### src/rtl/traffic_phase_timer.sv
// traffic_phase_timer: decodes the controller's lamps, times each phase and issues the one-cycle en step.
// Optional fault detection (illegal lamps, unresponsive controller) is enabled by defining TRAFFIC_FAULT_DETECT_EN.
module traffic_phase_timer #(
  parameter int GREEN_TICKS  = 40,
  parameter int YELLOW_TICKS = 8,
  parameter int ALLRED_TICKS = 4,
  parameter int PED_TICKS    = 20,
  parameter int WAIT_MAX     = 8,
  parameter int CNT_W        = 16
) (
  input  logic       clk,
  input  logic       reset,
  input  logic       MG,
  input  logic       MY,
  input  logic       MR,
  input  logic       SG,
  input  logic       SY,
  input  logic       SR,
  input  logic       pedLight,
  input  logic       newCycle,
  output logic       en,
  output logic [2:0] phase,
  output logic [7:0] cycleCount,
  output logic       fault
);

  localparam int WAIT_W = $clog2(WAIT_MAX + 1);

  typedef enum logic [2:0] {
    ST_LOAD,
    ST_COUNT,
    ST_FIRE,
    ST_WAIT
`ifdef TRAFFIC_FAULT_DETECT_EN
    , ST_FAULT
`endif
  } state_e;

  typedef enum logic [2:0] {
    PH_GR      = 3'd0,
    PH_YR      = 3'd1,
    PH_RR      = 3'd2,
    PH_RG      = 3'd3,
    PH_RY      = 3'd4,
    PH_PED     = 3'd5,
    PH_ILLEGAL = 3'd7
  } phase_e;

  logic [7:0]        lampRaw, lampS1_q, lampS2_q;
  logic              ncPrev_q;
  logic [1:0]        settle_q, settle_d;
  state_e            state_q, state_d;
  phase_e            phase_q, phase_d, decPhase;
  logic [CNT_W-1:0]  cnt_q, cnt_d, cntDec, dwellM1;
  logic [WAIT_W-1:0] wait_q, wait_d, waitInc;
  logic              en_q, en_d;
  logic [7:0]        cycleCount_q, cycleCount_d;
  logic              settled;

  // Lamps are asynchronous to clk; only the second flop is ever observed.
  assign lampRaw = {MG, MY, MR, SG, SY, SR, pedLight, newCycle};

  always_ff @(posedge clk or posedge reset) begin
    if (reset) begin
      lampS1_q <= '0;
      lampS2_q <= '0;
      ncPrev_q <= 1'b0;
    end else begin
      lampS1_q <= lampRaw;
      lampS2_q <= lampS1_q;
      ncPrev_q <= lampS2_q[0];
    end
  end

  // Strict decode: exactly one lamp per street, walk lamp only with both streets red.
  always_comb begin
    case (lampS2_q[7:1])
      7'b100_001_0: decPhase = PH_GR;
      7'b010_001_0: decPhase = PH_YR;
      7'b001_001_0: decPhase = PH_RR;
      7'b001_100_0: decPhase = PH_RG;
      7'b001_010_0: decPhase = PH_RY;
      7'b001_001_1: decPhase = PH_PED;
      default:      decPhase = PH_ILLEGAL;
    endcase
  end

  always_comb begin
    case (decPhase)
      PH_GR, PH_RG: dwellM1 = CNT_W'(GREEN_TICKS - 1);
      PH_YR, PH_RY: dwellM1 = CNT_W'(YELLOW_TICKS - 1);
      PH_RR:        dwellM1 = CNT_W'(ALLRED_TICKS - 1);
      PH_PED:       dwellM1 = CNT_W'(PED_TICKS - 1);
      default:      dwellM1 = '0;
    endcase
  end

  assign settled  = (settle_q == 2'd2);
  assign settle_d = settled ? settle_q : settle_q + 2'd1;
  assign cntDec   = cnt_q - CNT_W'(1);
  assign waitInc  = wait_q + WAIT_W'(1);

  always_comb begin
    state_d = state_q;
    cnt_d   = cnt_q;
    wait_d  = wait_q;
    phase_d = phase_q;
    case (state_q)
      ST_LOAD: begin
        if (decPhase != PH_ILLEGAL) begin
          phase_d = decPhase;
          cnt_d   = dwellM1;
          state_d = (dwellM1 == '0) ? ST_FIRE : ST_COUNT;
        end
      end
      ST_COUNT: begin
        cnt_d = cntDec;
        if (cntDec == '0) state_d = ST_FIRE;
      end
      ST_FIRE: begin
        wait_d  = '0;
        state_d = ST_WAIT;
      end
      ST_WAIT: begin
        if (decPhase != phase_q) begin
          state_d = ST_LOAD;
        end else begin
          wait_d = waitInc;
          if (waitInc == WAIT_W'(WAIT_MAX)) begin
`ifdef TRAFFIC_FAULT_DETECT_EN
            state_d = ST_FAULT;
`else
            state_d = ST_LOAD;
`endif
          end
        end
      end
`ifdef TRAFFIC_FAULT_DETECT_EN
      ST_FAULT: state_d = ST_FAULT;
`endif
      default: state_d = ST_LOAD;
    endcase

    // An illegal lamp pattern overrides every other transition once the synchronizer has filled.
    if ((decPhase == PH_ILLEGAL) && settled) begin
`ifdef TRAFFIC_FAULT_DETECT_EN
      if (state_q != ST_FAULT) begin
        state_d = ST_FAULT;
        phase_d = PH_ILLEGAL;
      end
`else
      state_d = ST_LOAD;
`endif
    end
  end

  assign en_d         = (state_d == ST_FIRE);
  assign cycleCount_d = (lampS2_q[0] && !ncPrev_q) ? cycleCount_q + 8'd1 : cycleCount_q;

  always_ff @(posedge clk or posedge reset) begin
    if (reset) begin
      state_q      <= ST_LOAD;
      settle_q     <= 2'd0;
      cnt_q        <= '0;
      wait_q       <= '0;
      phase_q      <= PH_GR;
      en_q         <= 1'b0;
      cycleCount_q <= 8'd0;
    end else begin
      state_q      <= state_d;
      settle_q     <= settle_d;
      cnt_q        <= cnt_d;
      wait_q       <= wait_d;
      phase_q      <= phase_d;
      en_q         <= en_d;
      cycleCount_q <= cycleCount_d;
    end
  end

`ifdef TRAFFIC_FAULT_DETECT_EN
  logic fault_q;

  always_ff @(posedge clk or posedge reset) begin
    if (reset) fault_q <= 1'b0;
    else       fault_q <= (state_d == ST_FAULT);
  end

  assign fault = fault_q;
`else
  assign fault = 1'b0;
`endif

  assign en         = en_q;
  assign phase      = phase_q;
  assign cycleCount = cycleCount_q;

endmodule

### config.mk
export PLATFORM = ihp-sg13g2
export DESIGN_NAME = traffic_phase_timer
export DESIGN_NICKNAME = d
export VERILOG_FILES = /design/src/rtl/traffic_phase_timer.sv
export SDC_FILE = /design/constraint.sdc
export NUM_CORES = 1
export LEC_CHECK = 0
export ABC_AREA = 0
export BUFFER_PORTS_ARGS = -buffer_cell sg13g2_buf_2
export CAP_MARGIN = 15
export CORE_ASPECT_RATIO = 0.5
export CORE_MARGIN = 20
export CORE_UTILIZATION = 45
export CTS_BUF_LIST = sg13g2_buf_2
export DETAILED_ROUTE_END_ITERATION = 8
export HOLD_SLACK_MARGIN = 0.02
export PLACE_DENSITY = 0.78
export SETUP_SLACK_MARGIN = 0.02
export SLEW_MARGIN = 20
export SYNTH_ARGS = -nofsm -noshare
export SYNTH_HDL_FRONTEND = slang
export SYNTH_SLANG_ARGS = --single-unit
### constraint.sdc
create_clock -name clk -period 1.4 [get_ports clk]
set_clock_uncertainty 0.05 [all_clocks]
set_input_delay 0.28 -clock clk [delete_from_list [all_inputs] [get_ports clk]]
set_output_delay 0.28 -clock clk [all_outputs]
set_load 0.02 [all_outputs]
======== After elaboration in Yosys (flattened, before gate mapping) ========
Cells that the tools add are included.
storage, ports and cells
  register bits ........................... 54
  bits in latches ......................... 0
  RAM bits ................................ 0
  ROM bits ................................ 0
  input port bits ......................... 10
  output and inout bits ................... 13
  word-level logic and storage cells ...... 63
  memories ................................ 0
operators by class
  $add $sub $neg .......................... 4
  multipliers ............................. 0
  divide/modulo/power cells ............... 0
  order comparisons ....................... 0
  eq/ne operators ......................... 22
  shifts and indexed selects .............. 0
  multiplexer cells ....................... 13
  bitwise logic cells ..................... 0
  reduce and logical (&&, ||, !) cells .... 14
operator list
  operator               count
  $logic_not 16->1       2
  $pmux 16 s2            1
  $eq 7x5->1 const B     4
  $pmux 6 s4             1
  $pmux 3 s6             1
  $mux 16                1
  $sub 16x1->16 const B  1
  $eq 3x2->1 const B     5
  $mux 3                 5
  $pmux 3 s4             1
  $eq 3x3->1 const B     3
  $add 8x1->8 const B    1
  $pmux 4 s2             1
  $eq 7x6->1 const B     1
  $eq 7x7->1 const B     1
  $eq 3x1->1 const B     2
  $logic_not 3->1        2
  $reduce_and 2->1       3
  $add 4x1->4 const B    1
  $eq 4x4->1 const B     1
  $mux 4                 1
  $ne 2x2->1 const B     2
  $reduce_bool 2->1      2
  $reduce_or 2->1        2
  other kinds (7)        8

======== Logic depth before layout (Yosys ltp) ========
  depth after elaboration ................. 11
  depth in mapped cells ................... 9

======== Least setup slack after synthesis ========
Ideal clock, no wire load.
  path type ............................... reg-to-reg
  start ................................... register lampS2_q[7]
  end ..................................... register wait_q[0]
  library setup time ...................... 0.117 ns
  arrival ................................. 1.280 ns
  required time ........................... 1.233 ns
  path slack .............................. -0.046 ns
  stages on the path, launching flop included .. 9
  buffers on the path ..................... 0
  period minus slack after synthesis ...... 1.446 ns
  cells stage by stage .................... dfrbpq_1 > or2_2 > nor4_2 > nor3_1 > xnor2_1 > or4_1 > a21oi_2 > and4_1 > a21o_1
on the way
  longest elaborated chain between the ends .. 5
RTL lines
  element                             line  RTL
  start: declaration                  49    logic [7:0] lampRaw, lampS1_q, lampS2_q;
  start signal: assignment            70    lampS2_q <= lampS1_q;
  $eq 7x5->1 (tied with other cells)  77    case (lampS2_q[7:1])
  $pmux 3 s6 (*)                      77
  $ne 3x3->1 (*)                      125   if (decPhase != phase_q) begin
  $ne 2x2->1 (no line) (*)            --
  $reduce_and 2->1 (no line) (*)      --
  end signal: assignment              173   wait_q <= wait_d;
  end: declaration                    55    logic [WAIT_W-1:0] wait_q, wait_d, waitInc;
Every way passes the cells marked *; elsewhere a longest branch is shown, timed or not.
A chain may end at the register's enable or synchronous reset.

======== Worst setup path in the final report ========
  start ................................... register lampS2_q[6]
  end ..................................... register wait_q[0]
The elaborated chain is that of the path after synthesis.

==> insert_results.sql <==
INSERT INTO impl_metrics (metric_group, metric, value, unit) VALUES
('global_routing', 'grt_pass1_vias', '2025', ''),
('worst_setup_path', 'critical_path.startpoint', 'lampS2_q[6]$_DFF_PP0_', ''),
('synth', 'synth.ff_latch_count', '53', ''),
('global_routing', 'antenna_violations_before_repair', '0', ''),
('timing', 'rsz_0062_raised_after_global_routing', 'yes', ''),
('drt', 'final_routed_drc_violation_total', '0', ''),
('drt', 'drtPass1Iterations', '4', ''),
('placed_design', 'place_hpwl', '5.61', 'mm'),
('cells_and_area', 'layout.cells.most_common_list', 'sg13g2_dfrbpq_1 (44), sg13g2_buf_1 (43), sg13g2_buf_2 (42), sg13g2_o21ai_1 (24), sg13g2_nand3_1 (14)', ''),
('cells_and_area', 'nFillCells', '513', ''),
('synth', 'ys_warnings', '1', ''),
('floorplanning', 'top_level_ports', '23', ''),
('placed_design', 'count_of_input_and_output_buffers', '21', ''),
('pwr', 'vdd.ir_drop.worst', '4.80', 'mV'),
('drt', 'detailroute.wirelength.metal4', '228', 'um'),
('cells_and_area', 'synthToLayoutAreaGrowth', '21.0', '%'),
('synth', 'netlist_area', '4600', 'sq um'),
('worst_setup_path', 'cp_num_buf_inv', '1', ''),
('job', 'cap_viol_max_count', '0', ''),
('drt', 'routed_wl', '7.78', 'mm'),
('synth', 'syn-mean-instance-area', '18.9', 'sq um'),
('timing', 'maxClockFrequency', '678', 'MHz'),
('floorplanning', 'die-height', '111', 'um'),
('timing', 'setup_slack', '-75.3', 'ps'),
('worst_setup_path', 'timing.critical_path.slowest_stage_cell', 'sg13g2_dfrbpq_2', ''),
('cells_and_area', 'num_antenna_cells', '0', ''),
('synth', 'synth_nets', '253', ''),
('floorplanning', 'taps', '0', ''),
('pwr', 'power_per_cell_area', '653', 'nW/um^2'),
('cells_and_area', 'layout-drive-gt1-share', '24.3', '%'),
('synth', 'synth_cell_types', '36', ''),
('worst_setup_path', 'crit-reg2reg-capture', 'wait_q[0]$_DFFE_PP0P_', ''),
('worst_setup_path', 'regToRegSetupSlack', '-80', 'ps'),
('drt', 'route.metal3.wl', '3.46', 'mm'),
('drt', 'wl_per_cell', '23.1', 'um'),
('pwr', 'power.leakage', '292', 'nW'),
('global_routing', 'grt_pass1_wl', '12.2', 'mm'),
('drt', 'initial_detailed_routing_violation_count', '141', ''),
('placed_design', 'placed_area', '5100', 'sq um'),
('timing', 'pins_over_their_fanout_limit', '0', ''),
('worst_setup_path', 'timing.critical_path.slowest_cell_delay', '210', 'ps'),
('timing', 'fin_crit_sh', '105', '%'),
('global_routing', 'gr-usage-all-layers', '5.19', '%'),
('hold_path', 'min-delay-path-class', 'flip-flop to flip-flop', ''),
('clocking', 'clock_sinks', '53', ''),
('synth', 'post_synthesis_cell_count', '243', ''),
('worst_setup_path', 'endpoint_kind', 'flip-flop', ''),
('floorplanning', 'row_count', '18', ''),
('timing', 'setup_viol', '5', ''),
('placed_design', 'placed_cell_count', '299', ''),
('floorplanning', 'die_w', '183', 'um'),
('pwr', 'finalPower', '0.00363', 'W'),
('worst_setup_path', 'cp-start-kind', 'flip-flop', ''),
('global_routing', 'leftover_overflow_at_the_end_of_global_routing', '0', ''),
('timing', 'layout_min_cycle_time', '1480', 'ps'),
('clocking', 'clk_latency', '290', 'ps'),
('clocking', 'tritoncts', 'built', ''),
('outcome', 'violations', 'negative setup slack', ''),
('floorplanning', 'design.die.area', '20400', 'sq um'),
('cells_and_area', 'stdcell_count', '337', ''),
('worst_setup_path', 'critical_path_depth', '9', ''),
('placed_design', 'gpl.final_weighted_congestion', '0.515', ''),
('clocking', 'cts_max_level', '3', ''),
('drt', 'via_count', '2091', ''),
('worst_setup_path', 'cp-endpoint', 'wait_q[0]$_DFFE_PP0P_', ''),
('worst_setup_path', 'critical_path.cell_chain', 'nand2b_2 -> buf_2 -> nor3_2 -> and2_2 -> nand3b_1 -> a21o_1 -> a21oi_2 -> and4_1 -> a21o_1', ''),
('outcome', 'run_status', 'finished with violations', ''),
('cells_and_area', 'postLayoutCoreUtil', '57.3', '%'),
('worst_setup_path', 'required_time_of_the_critical_path', '1530', 'ps'),
('timing', 'timing_hold_violations_final', '0', ''),
('timing', 'worst-slew-pin-transition', '239', 'ps');
## worst reg2reg max path: cells and delay by family, from the launching register on
family	cells	stage delay, ps
flops	1	210
simple gates	5	660
buf+inv	1	110
compound gates	3	350
## how the worst min path moves through the flow
stage / startpoint / endpoint / slack, ps / depth (start not counted)
after floorplan: lampS1_q[7]$_DFF_PP0_ / lampS2_q[7]$_DFF_PP0_ / 130 / 0
after global placement: lampS1_q[5]$_DFF_PP0_ / lampS2_q[5]$_DFF_PP0_ / 130 / 0
after detailed placement: lampS1_q[0]$_DFF_PP0_ / lampS2_q[0]$_DFF_PP0_ / 130 / 0
after CTS: newCycle / lampS1_q[0]$_DFF_PP0_ / 20 / 1
after global routing: lampS2_q[0]$_DFF_PP0_ / ncPrev_q$_DFF_PP0_ / 150 / 0
final: lampS2_q[0]$_DFF_PP0_ / ncPrev_q$_DFF_PP0_ / 150 / 0
## kinds of logic after synthesis
family          after synthesis  synth area share [%]
flops                        53                  56.5
mux                           4                  1.58
compound gates               46                  10.3
simple gates                104                  23.2
xor+xnor                     18                  5.68
buf+inv                      17                  2.60
other cells                   1                 0.158
## registers in the layout, indices dropped and copies added, names as in the netlist
register	cells
lampS2_q	8
cnt_q	16
settle_q	2
en	1
wait_q	4
cycleCount	8
lampS1_q	8
ncPrev_q	1
phase	3
state_q	2
## power breakdown
part	switching, W	internal [W]
sequential	0.000130	0.00233
combinational	0.000361	0.000300
clock	0.000325	0.000188
total	0.000817	0.00282
## stage by stage
step / TNS [ps] / hold WS (ps) / setup slack (ps)
2_1_floorplan: 0 / 134 / 33.9
3_3_place_gp: 0 / 134 / 3.16
3_5_place_dp: -210 / 134 / -76.3
4_1_cts: -245 / 20.9 / -72.5
5_1_grt: -794 / 153 / -145
6_report: -232 / 152 / -75.3
## cells in the mapped netlist (5+ instances only)
library cell      n  share of area (%)
sg13g2_nand3_1   14                2.8
sg13g2_inv_1     11                1.3
sg13g2_nor4_1     5                1.2
sg13g2_a21oi_1    6                1.2
sg13g2_dfrbpq_1  53                 56
sg13g2_nor2_1    10                1.6
sg13g2_nand2_1   12                1.9
sg13g2_xor2_1     6                1.9
sg13g2_xnor2_1   12                3.8
sg13g2_a21o_1     6                1.7
sg13g2_a22oi_1    6                1.4
sg13g2_o21ai_1   24                4.7
sg13g2_nor3_1    11                2.2
sg13g2_or3_1      5                1.4
sg13g2_nand2b_1   7                1.4
sg13g2_nor2b_1    7                1.4
## per-layer routing
layer | GRT usage, % | up-vias
Metal4 | 0 | 0
Metal5 | 0 | -
Metal1 | - | 1080
Metal2 | 13.1 | 962
Metal3 | 8.29 | 49
## what timing repair did
action | in CTS | in global routing
pin swaps | 4 | 15
setup buffers | 6 | 10
hold buffers | 6 | 2
hold endpoints to repair | 6 | 2
endpoints found under the setup margin | 11 | 23
resized for setup | 5 | 20
## area by class of cell
type / count / area, sq um / share of cell area [%]
inverters: 11 / 61.7 / 1.11
repair buffers: 84 / 791 / 14.2
multi-input cells: 172 / 1950 / 35.1
tie cells: 1 / 7.26 / 0.131
flip-flops and latches: 53 / 2610 / 47.0
clock buffers: 13 / 118 / 2.12
clock inverters: 3 / 16.3 / 0.294
(Power assumes the default switching activity.)
